### config.mk
export PLATFORM = asap7
export DESIGN_NAME = ft_rf_recovery
export DESIGN_NICKNAME = d
export VERILOG_FILES = /design/src/rtl/ft_rf_recovery.sv
export SDC_FILE = /design/constraint.sdc
export NUM_CORES = 1
export LEC_CHECK = 0
export BUFFER_PORTS_ARGS = -buffer_cell BUFx3_ASAP7_75t_R
export CORE_MARGIN = 1.2
export CORE_UTILIZATION = 45
export CORNER = BC
export DETAILED_ROUTE_END_ITERATION = 16
export PLACE_DENSITY = 0.78
export SKIP_LAST_GASP = 1
export SYNTH_ARGS = -nofsm -noshare
export SYNTH_HDL_FRONTEND = slang
export SYNTH_SLANG_ARGS = --single-unit
### constraint.sdc
# times in ps, capacitances in fF
create_clock -name clk_i -period 240 [get_ports clk_i]
set_clock_uncertainty 10 [all_clocks]
set_input_delay 36 -clock clk_i [delete_from_list [all_inputs] [get_ports clk_i]]
set_output_delay 36 -clock clk_i [all_outputs]
set_load 2 [all_outputs]
### src/rtl/ft_rf_recovery.sv
// Lockstep recovery sequencer: on a comparator mismatch, halt both cores, replay the golden
// register file into them over a shared write port, then restore the checkpointed PC.
module ft_rf_recovery #(
  parameter int ADDR_WIDTH  = 5,
  parameter int DATA_WIDTH  = 32,
  parameter int NUM_REGS    = 32,
  parameter int HALT_CYCLES = 2
) (
  input  logic                  clk_i,
  input  logic                  rst_i,
  input  logic                  error_i,
  input  logic [DATA_WIDTH-1:0] pc_checkpoint_i,
  output logic [ADDR_WIDTH-1:0] rf_raddr_o,
  input  logic [DATA_WIDTH-1:0] rf_rdata_i,
  output logic                  halt_o,
  output logic                  rf_we_o,
  output logic [ADDR_WIDTH-1:0] rf_waddr_o,
  output logic [DATA_WIDTH-1:0] rf_wdata_o,
  output logic                  pc_restore_valid_o,
  output logic [DATA_WIDTH-1:0] pc_restore_o,
  output logic                  done_o,
  output logic [7:0]            recovery_count_o
);

  typedef enum logic [1:0] {
    S_IDLE,
    S_HALT,
    S_RESTORE,
    S_RESUME
  } state_t;

  // One extra index bit so NUM_REGS == 2**ADDR_WIDTH still reaches its terminal value.
  localparam logic [ADDR_WIDTH:0] LAST_IDX  = (ADDR_WIDTH + 1)'(NUM_REGS - 1);
  localparam logic [3:0]          HALT_LAST = 4'(HALT_CYCLES - 1);

  state_t                r_state;
  state_t                w_state_nxt;
  logic [ADDR_WIDTH:0]   r_idx;
  logic [3:0]            r_halt_cnt;
  logic [DATA_WIDTH-1:0] r_pc;
  logic [7:0]            r_count;

  always_ff @(posedge clk_i or posedge rst_i) begin
    if (rst_i) begin
      r_state <= S_IDLE;
    end else begin
      r_state <= w_state_nxt;
    end
  end

  always_ff @(posedge clk_i or posedge rst_i) begin
    if (rst_i) begin
      r_idx      <= (ADDR_WIDTH + 1)'(1);
      r_halt_cnt <= 4'd0;
      r_pc       <= '0;
      r_count    <= 8'd0;
    end else begin
      case (r_state)
        S_IDLE: begin
          if (error_i) begin
            r_pc       <= pc_checkpoint_i;
            r_halt_cnt <= 4'd0;
            if (r_count != 8'hFF) begin
              r_count <= r_count + 8'd1;
            end
          end
        end
        S_HALT: begin
          r_halt_cnt <= r_halt_cnt + 4'd1;
          if (r_halt_cnt == HALT_LAST) begin
            r_idx <= (ADDR_WIDTH + 1)'(1);
          end
        end
        S_RESTORE: r_idx <= r_idx + (ADDR_WIDTH + 1)'(1);
        default: ;
      endcase
    end
  end

  always_comb begin
    w_state_nxt        = r_state;
    halt_o             = 1'b0;
    rf_we_o            = 1'b0;
    rf_raddr_o         = '0;
    rf_waddr_o         = '0;
    rf_wdata_o         = '0;
    pc_restore_valid_o = 1'b0;
    done_o             = 1'b0;
    case (r_state)
      S_IDLE: begin
        if (error_i) begin
          w_state_nxt = S_HALT;
        end
      end
      S_HALT: begin
        halt_o = 1'b1;
        if (r_halt_cnt == HALT_LAST) begin
          w_state_nxt = S_RESTORE;
        end
      end
      S_RESTORE: begin
        // Golden read data passes straight through to the write port in the same cycle.
        halt_o     = 1'b1;
        rf_we_o    = 1'b1;
        rf_raddr_o = r_idx[ADDR_WIDTH-1:0];
        rf_waddr_o = r_idx[ADDR_WIDTH-1:0];
        rf_wdata_o = rf_rdata_i;
        if (r_idx == LAST_IDX) begin
          w_state_nxt = S_RESUME;
        end
      end
      S_RESUME: begin
        halt_o             = 1'b1;
        pc_restore_valid_o = 1'b1;
        done_o             = 1'b1;
        w_state_nxt        = S_IDLE;
      end
      default: w_state_nxt = S_IDLE;
    endcase
  end

  assign pc_restore_o     = r_pc;
  assign recovery_count_o = r_count;

endmodule
* Word-level counts from Yosys, hierarchy flattened
Index checks and enable logic that the tools add are counted.
** Cells by class
- Equal/unequal tests :: 9
- Multiplexer cells :: 13
- Reductions and logical operators :: 9
- Add/sub/neg operators :: 3
** Operators with widths (count)
- 32-bit two-way mux :: 1
- 6-bit case mux with 2 select lines :: 1
- 8-bit by 1-bit adder with 8-bit output, second input constant :: 1
- 8-bit != test, second input constant :: 1
- 2-bit case mux with 4 select lines :: 1
- 4-bit case mux with 2 select lines :: 1
- 6-bit by 1-bit adder with 6-bit output, second input constant :: 1
- 6-bit by 5-bit equality test with 1-bit output, second input constant :: 1
- 2-bit two-way mux :: 3
- 6-bit two-way mux :: 1
- 2-bit != test, second input constant :: 3
- 2-bit AND reduction :: 3
- 3-bit AND reduction :: 2
- 5-bit two-way mux :: 1
- 4-bit by 1-bit adder with 4-bit output, second input constant :: 1
- 2-bit equality test, second input constant :: 2
- 4-bit by 1-bit equality test with 1-bit output, second input constant :: 1
- 4-bit two-way mux :: 1
- 2-bit nonzero test :: 2
- 1-bit two-way mux :: 3
- 3-bit OR reduction :: 1
- 2-bit by 1-bit equality test with 1-bit output, second input constant :: 1
- 2-bit logical NOT :: 1
** Storage, ports and cells
- Logic and storage cells :: 39
- Bits in registers :: 52
- Output and inout bits :: 86
- Input port bits :: 67

* Logic depth before layout (Yosys ltp)
Gate-level depths: netlist of run 1.
- Depth in word-level cells :: 3
- Gate-level depth with buffers :: 6
- Depth with buffers taken out :: 4

* Least setup slack after synthesis of run 1
Ideal clock, no wire load.
- Kind :: register to output
- From :: register r_state[1]
- To :: output rf_waddr_o[1]
- Arrival time :: 148.3 ps
- Stages on the path, launching flop included :: 6
- Slack :: 45.7 ps
- Data required time :: 194.0 ps
- Cells stage by stage :: DFFASRHQNx1 INVx1 BUFx2 BUFx2 AND3x1 BUFx2
** Between the ends
- Word-level cells in the longest chain between the ends :: 2
** RTL lines
- from (decl) :: RTL line 36 : state_t r_state;
- from (signal assigned) :: RTL line 47 : r_state <= w_state_nxt;
- 2-bit equality test
- 5-bit two-way mux
- to (decl) :: RTL line 17 : output logic [ADDR_WIDTH-1:0] rf_waddr_o,
No other way between the ends.

* Final worst setup path of run 1
- From :: register r_state[1]
- To :: output rf_raddr_o[4]
** Between the ends
- Word-level cells in the longest chain between the ends :: 2
** RTL lines
- 2-bit equality test :: RTL line 89 : case (r_state)
- 5-bit two-way mux :: RTL line 89
- to (decl) :: RTL line 13 : output logic [ADDR_WIDTH-1:0] rf_raddr_o,
No other way between the ends.

==> results of run 1 <==
## stage by stage
step | hold WS, ps | instances | utilization [%] | instance area (µm²)
after floorplan | 30.9 | 350 | - | 42.2
after global placement | 33.3 | 553 | 66.0 | 56.6
after detailed placement | 34.0 | 553 | 66.0 | 56.6
after CTS | 0.0291 | 597 | 70.3 | 60.3
after global routing | 0.364 | 598 | 70.4 | 60.3
final | 2.13 | 598 | 70.4 | 60.3
## worst max-delay path: stages, from the launching register on
cell and delay (ps):
DFFASRHQNx1 48, INVx1 11, BUFx6f 20, AND3x1 31
BUFx3 17
## metal layers
metal  vias to the layer above  part of all wire [%]
M6                           0                     0
M7                           -                     0
M2                        1796                    31
M3                         263                    48
M5                           0                   9.1
M4                          96                    12
M1                        1357                     -
## state kept, by name, summed over array words and instances, names as in the netlist
name,cells
r_idx,6
r_halt_cnt,4
r_state,2
pc_restore_o,32
recovery_count_o,8
## report_power, final
| part | leakage (nW) | total (mW) | internal, mW | switching [mW] |
|---|---|---|---|---|
| Sequential | 6.23 | 0.658 | 0.531 | 0.127 |
| Combinational | 27.5 | 1.04 | 0.544 | 0.492 |
| Clock | 0.605 | 0.178 | 0.0651 | 0.113 |
## kinds of logic after synthesis
family | count (synthesis) | synth area share (%)
buffers and inverters | 81 | 11.2
XOR/XNOR | 2 | 0.802
AND/OR/NAND/NOR | 110 | 24.9
other | 1 | 0.109
AO/OA/AOI/OAI | 53 | 13.7
flip-flops | 52 | 49.3
## synth_stat cells (all sizes together)
cell       number
OR2             2
AO32            1
BUF            25
AND4            2
OA21           33
OR4             7
OA211           2
AO21            8
OR5             3
AND3           41
OAI21           3
AO221           1
AND2            5
NAND3           1
NAND2          37
XNOR2           2
NOR2            6
DFFASRHQN      52
OR3             5
AOI21           5
TIEHI           1
AND5            1
INV            56
## layout make-up
type / instances / area [µm²]
Fill cell: 479 / 25.4
Multi-Input combinational cell: 165 / 15.9
Tap cell: 68 / 1.98
Sequential cell: 52 / 19.7
Clock inverter: 2 / 0.408
Timing Repair Buffer: 197 / 17.0
Tie cell: 52 / 2.27
Inverter: 56 / 2.48
Clock buffer: 6 / 0.598
## worst paths after layout
| path | startpoint | to | slack [ps] | cells past startpoint |
|---|---|---|---|---|
| max | r_state[1] | rf_raddr_o[4] | 14 | 4 |
| min | pc_checkpoint_i[28] | pc_restore_o[28] | 2 | 3 |
| max reg2reg | r_idx[0] | r_state[0] | 36 | 4 |
| min in group asynchronous | rst_i | pc_restore_o[28] | 9 | 3 |
| max in group asynchronous | rst_i | r_state[1] | 144 | 4 |
| min reg2reg | recovery_count_o[7] | recovery_count_o[7] | 35 | 1 |
## timing repair
item,CTS,global route
setup endpoints to repair,13,0
setup buffers,4,0
endpoints found under the hold margin,32,3
hold buffers,32,1
==> run summary, run 1 <==
Status -> finished clean
Iteration-0 DRC Markers -> 105
Rel. slew slack -> 66.7%
Seq/Total Area, Yosys -> 49.3%
Worst min path class -> primary input to flip-flop
Endpoints failing setup -> 0
Final worst path period share -> 94.4%
Period minus WS final -> 226 ps
Distinct cell type count of the synthesized netlist -> 27
Synth Register Bits -> 52
Final GP Congestion -> 0.569
GR Util M4 -> 4.48%
Final WS setup -> 13.6 ps
Total power -> 1.87 mW
Crit end category -> primary output
Wire length of the first global-routing pass -> 1650 µm
Crit path launch type -> flip-flop
Clk root buf -> BUFx2
Setup TNS -> 0 ps
CTS tree -> done
# DRC -> 0
Resize count post-CTS -> 0
Most common cell after layout, fill and taps aside -> BUFx3
DR pass1 iterations -> 3
Cell taking the most area after synthesis -> DFFASRHQNx1
Setup CP Type -> flip-flop to primary output
CP arrival -> 180 ps
Core area -> 85.8 µm²
M3 Routed Length -> 488 µm
Pins Over Slew Limit -> 0
Top cell type's share of synthesized area -> 49.3%
M4 routed WL -> 121 µm
Slew @ Worst Pin -> 106 ps
Gr ovfl total -> 0
Die H -> 11.8 µm
Clock Sinks -> 52
IO Pins -> 153
Final ANT Viol Nets -> 0
Final WL -> 1010 µm
Cell Area, Synth -> 40.0 µm²
Number of H-tree levels -> 2
Most frequent cells in the layout -> 160 x BUFx3, 54 x INVx1, 52 x DFFASRHQNx1, 52 x TIEHIx1, 41 x AND3x1
Largest net degree at the start of global routing -> 42
Final Hold Vio Count -> 0
Most used routing layer in global routing -> M3
Num CTS Buffers -> 5
FP Rows -> 34
Pre-CTS WS -> 39.7 ps
Via count -> 3512
Clock Tree Buf Depth -> 2
Max Cap Viol -> 0
Critical Path RT -> 194 ps
Initial core utilization -> 46.6%
M2 WL -> 312 µm
M3 usage -> 18.5%
Tot GR Track Use -> 8.89%
Via-per-instance ratio -> 5.87
LEAKAGE -> 34.3 nW
Post-Synthesis Cells -> 299
PwrDens -> 31000 nW/µm²
Reg clk slew, reported paths -> 40 ps
Syn avg cell area -> 0.134 µm²
GR Util M2 -> 17.3%
RSZ-0062 raised after global routing -> false
Maximum VDD drop -> 9380 µV
Final net count -> 596
Ratio of cells with drive above 1 in the final layout -> 47.7%
Worst-path maximum fanout -> 41
Routed length per instance -> 1.70 µm
Top cells by area, synth -> DFFASRHQNx1 49%, AND3x1 9.0%, OA21x2 8.4%
HPWL Detailed -> 806 µm
Clk Latency, worst-skew pair -> 44 ps
Vias in the first global route -> 3490
ANT cells -> 0
FMAX -> 4.42 GHz
Yosys Warn Count -> 1
Die area -> 140 µm²
Die X -> 11.8 µm
Layout area overhead -> 50.9%
Port bufs -> 152
Note: power is estimated with default switching activity, not from simulation.
==> inputs of run 2 (changes only) <==
- CELL_PAD_IN_SITES_DETAIL_PLACEMENT: default -> 2
- CELL_PAD_IN_SITES_GLOBAL_PLACEMENT: default -> 2
- CORE_UTILIZATION: 45 -> 28
- PLACE_DENSITY: 0.78 -> default
- PLACE_DENSITY_LB_ADDON: default -> 0.1
==> run summary, run 2 (synthesis gave the netlist of run 1 again) <==
CP endpoint -> rf_wdata_o[7]
Initial core utilization -> 29.0%
Final net count -> 593
Slew @ Worst Pin -> 104 ps
Worst-path maximum fanout -> 19
Tot GR Track Use -> 6.92%
Post-route insts no fill -> 613
Layout area overhead -> 50.9%
Core area -> 138 µm²
Crit end category -> primary output
M3 usage -> 14.5%
M4 routed WL -> 107 µm
Largest net degree at the start of global routing -> 45
Routed length per instance -> 1.90 µm
Period minus WS final -> 226 ps
Critical path launch point -> r_state[1]
Port bufs -> 152
Hold WS -> 0.451 ps
Wire length of the first global-routing pass -> 1840 µm
HPWL Detailed -> 911 µm
PwrDens -> 31000 nW/µm²
Reg clk slew, reported paths -> 21 ps
Most used routing layer in global routing -> M3
Final WL -> 1170 µm
Fillers -> 979
Clock Sinks -> 52
Via-per-instance ratio -> 5.85
Final ANT Viol Nets -> 0
RSZ-0062 raised after global routing -> false
Maximum VDD drop -> 5440 µV
GR Util M4 -> 3.77%
Gr ovfl total -> 0
LEAKAGE -> 34.0 nW
Endpoints failing setup -> 0
Via count -> 3583
Setup TNS -> 0 ps
DP Cell Count -> 572
M2 WL -> 372 µm
CTS tree -> done
Critical R2R Launch -> r_idx[0]
Final Hold Vio Count -> 0
R2R cell count -> 4
Final worst path period share -> 94.1%
R2R setup slack -> 45 ps
GR Util M2 -> 11.8%
Crit path launch type -> flip-flop
Die H -> 14.4 µm
FMAX -> 4.43 GHz
M3 Routed Length -> 573 µm
Setup CP Type -> flip-flop to primary output
# DRC -> 0
DR pass1 iterations -> 2
Clk root buf -> BUFx4
Vias in the first global route -> 3693
Pre-CTS WS -> 44.7 ps
Critical Path RT -> 194 ps
Pins Over Slew Limit -> 0
Die area -> 206 µm²
Most frequent cells in the layout -> 160 x BUFx3, 53 x INVx1, 52 x DFFASRHQNx1, 52 x TIEHIx1, 41 x AND3x1
R2R Path End -> r_state[0]
Status -> finished clean
Final WS setup -> 14.1 ps
Clk Latency, worst-skew pair -> 45 ps
Total power -> 1.87 mW
CP arrival -> 180 ps
Worst min path class -> primary input to asynchronous set/reset pin
Ratio of cells with drive above 1 in the final layout -> 47.6%
Die X -> 14.4 µm
ANT cells -> 0
Rel. slew slack -> 67.6%
FP Rows -> 43
Final GP Congestion -> 0.540
Clock Tree Buf Depth -> 2
Max Cap Viol -> 0
Num CTS Buffers -> 5
Number of H-tree levels -> 2
Iteration-0 DRC Markers -> 75
Max reg flops -> 32
IO Pins -> 153
Most common cell after layout, fill and taps aside -> BUFx3
[run 2: cell types whose count changed in the layout (fill, tap and decap cells not counted), sizes merged]
cell / before / now
CKINVDC: 1 / 0
BUF: 203 / 201
[run 2: worst min-delay path by stage]
stage | startpoint | to | slack [ps] | cells after the start
finish | rst_i | pc_restore_o[9] | 0.5 | 2
global route | pc_checkpoint_i[23] | pc_restore_o[23] | 2 | 3
CTS | rst_i | pc_restore_o[9] | 0.7 | 2
detailed placement | recovery_count_o[7] | recovery_count_o[7] | 33 | 1
global placement | recovery_count_o[7] | recovery_count_o[7] | 33 | 1
floorplan | pc_checkpoint_i[26] | pc_restore_o[26] | 31 | 1
[run 2: per-stage QoR]
step,utilization (%),area [µm²]
after floorplan,-,42.2
after global placement,41.4,57.1
after detailed placement,41.4,57.1
after CTS,43.8,60.3
after global routing,43.8,60.4
final,43.8,60.4
[run 2: worst max-delay path, cell delays in order (launching register included)]
cell and delay (ps):
DFFASRHQNx1 48, INVx2 16, BUFx3 26, AND3x1 24
BUFx3 14
[run 2: power by group]
part / internal [mW] / switching (mW) / total (mW)
clock network: 0.0770 / 0.107 / 0.184
registers: 0.531 / 0.124 / 0.655
logic: 0.532 / 0.499 / 1.03
[run 2: routing by layer]
metal  part of all wire [%]  vias up
M2                       32     1878
M6                        0        0
M4                      9.2      122
M1                        -     1351
M5                      9.8        0
M7                        0        -
M3                       49      232
[run 2: what timing repair did]
item / CTS / global route
hold endpoints to repair: 32 / 0
setup buffers: 1 / 0
setup endpoints to repair: 2 / 7
resized for setup: 0 / 1
hold buffers: 32 / 0
[run 2: cell type report]
cell class	count	area [µm²]	area share [%]
inverter	56	2.49	4.13
clock inverter	1	0.0875	0.145
sequential	52	19.7	32.7
multi-input combinational	165	15.9	26.4
tap	86	2.51	4.15
timing repair buffer	194	16.6	27.5
tie	52	2.27	3.77
clock buffer	7	0.758	1.26
==> inputs of run 3 (changes only) <==
==> constraint.sdc (replaced) <==
# times in ps, capacitances in fF
create_clock -name clk_i -period 240 [get_ports clk_i]
set_clock_uncertainty 10 [all_clocks]
set_input_delay 48 -clock clk_i [delete_from_list [all_inputs] [get_ports clk_i]]
set_output_delay 48 -clock clk_i [all_outputs]
set_load 2 [all_outputs]
==> run summary, run 3 (synthesis gave the netlist of run 1 again) <==
Status -> finished clean
Crit end category -> primary output
M2 WL -> 368 µm
CP arrival -> 180 ps
Max Cap Viol -> 0
Via count -> 3443
Final GP Congestion -> 0.519
Critical R2R Launch -> r_state[1]
# hold bufs at CTS -> 0
Max reg flops -> 32
Tot GR Track Use -> 6.85%
Hold_sp -> pc_checkpoint_i[10]
Crit path launch type -> flip-flop
R2R cell count -> 5
DR pass1 iterations -> 3
Clock Sinks -> 52
Critical Path RT -> 182 ps
FP Rows -> 43
M4 routed WL -> 103 µm
Final net count -> 566
# DRC -> 0
Ratio of cells with drive above 1 in the final layout -> 45.0%
Routed length per instance -> 1.95 µm
Most common cell after layout, fill and taps aside -> BUFx3
Pins Over Slew Limit -> 0
Port bufs -> 152
PwrDens -> 32100 nW/µm²
Setup CP Type -> flip-flop to primary output
Slew @ Worst Pin -> 88.3 ps
Iteration-0 DRC Markers -> 71
CTS tree -> done
DP Cell Count -> 575
Number of H-tree levels -> 2
Endpoints failing setup -> 0
Final ANT Viol Nets -> 0
Worst-path maximum fanout -> 44
Final Hold Vio Count -> 0
Vias in the first global route -> 3549
Core area -> 138 µm²
Via-per-instance ratio -> 5.88
R2R Path End -> recovery_count_o[5]
Rel. slew slack -> 72.4%
Worst min path class -> primary input to flip-flop
Final worst path period share -> 99.3%
ANT cells -> 0
Final WL -> 1150 µm
Worst Hold End -> pc_restore_o[10]
Die area -> 206 µm²
Gr ovfl total -> 0
Hold WS -> 3.65 ps
Most frequent cells in the layout -> 161 x BUFx3, 53 x INVx1, 52 x DFFASRHQNx1, 52 x TIEHIx1, 40 x AND3x1
M3 Routed Length -> 569 µm
Post-Route Utilization -> 42.7%
Clk root buf -> BUFx4
IO Pins -> 153
R2R setup slack -> 38 ps
HPWL Detailed -> 938 µm
RSZ-0062 raised after global routing -> true
Die H -> 14.4 µm
LEAKAGE -> 33.5 nW
Post-route insts no fill -> 586
Setup TNS -> 0 ps
FMAX -> 4.20 GHz
Clock Tree Buf Depth -> 2
Initial core utilization -> 29.0%
Period minus WS final -> 238 ps
Layout area overhead -> 47.2%
Worst Hold Depth -> 2
Largest net degree at the start of global routing -> 45
Die X -> 14.4 µm
Num CTS Buffers -> 5
Total power -> 1.89 mW
Reg clk slew, reported paths -> 22 ps
Wire length of the first global-routing pass -> 1810 µm
Maximum VDD drop -> 5120 µV
Clk Latency, worst-skew pair -> 45 ps
[run 3: layer usage]
layer	global-route usage, %	vias to the layer above	share of wire, %
M2	11.9	1806	32
M7	0	-	0
M5	3.56	2	9.1
M6	0	0	0
M3	14.3	215	50
M4	3.75	122	9.0
M1	-	1298	-
[run 3: worst max-delay path: stages, from the launching register on]
cell,delay [ps]
DFFASRHQNx1,48
BUFx10,25
AND3x4,34
BUFx3,15
[run 3: what timing repair did]
item                       in CTS  in global routing
setup buffers                   1                  2
pin swaps                       0                  1
gates resized for setup         2                  3
setup endpoints to repair      34                 26
[run 3: final cells by class]
cell class              count  area (µm²)
flip-flops and latches     52        19.7
repair buffers            167        15.0
clock buffers               7       0.758
tie cells                  52        2.27
well taps                  86        2.51
fillers                   931        79.0
multi-input cells         165        16.0
clock inverters             1      0.0875
inverters                  56        2.51
[run 3: how the worst max path moves through the flow]
stage | start | end | slack, ps | depth (start not counted)
final | r_state[0] | rf_raddr_o[0] | 2 | 3
after global routing | r_state[0] | rf_waddr_o[0] | -3 | 3
after CTS | r_state[1] | rf_wdata_o[3] | 7 | 4
after detailed placement | r_state[0] | r_state[0] | 39 | 5
after global placement | r_state[0] | r_state[0] | 43 | 5
after floorplan | r_state[1] | rf_waddr_o[1] | 34 | 5
[run 3: through the flow]
step,cell area [µm²],setup slack [ps]
floorplan,42.2,33.7
global placement,57.6,43.4
detailed placement,57.6,38.9
CTS,58.6,6.73
global route,58.9,-3.20
finish,58.9,1.74
[run 3: power breakdown]
| part | internal (mW) | switching, mW | total (mW) |
|---|---|---|---|
| Clock | 0.0770 | 0.107 | 0.184 |
| Sequential | 0.531 | 0.123 | 0.654 |
| Combinational | 0.548 | 0.503 | 1.05 |
| Total | 1.16 | 0.733 | 1.89 |
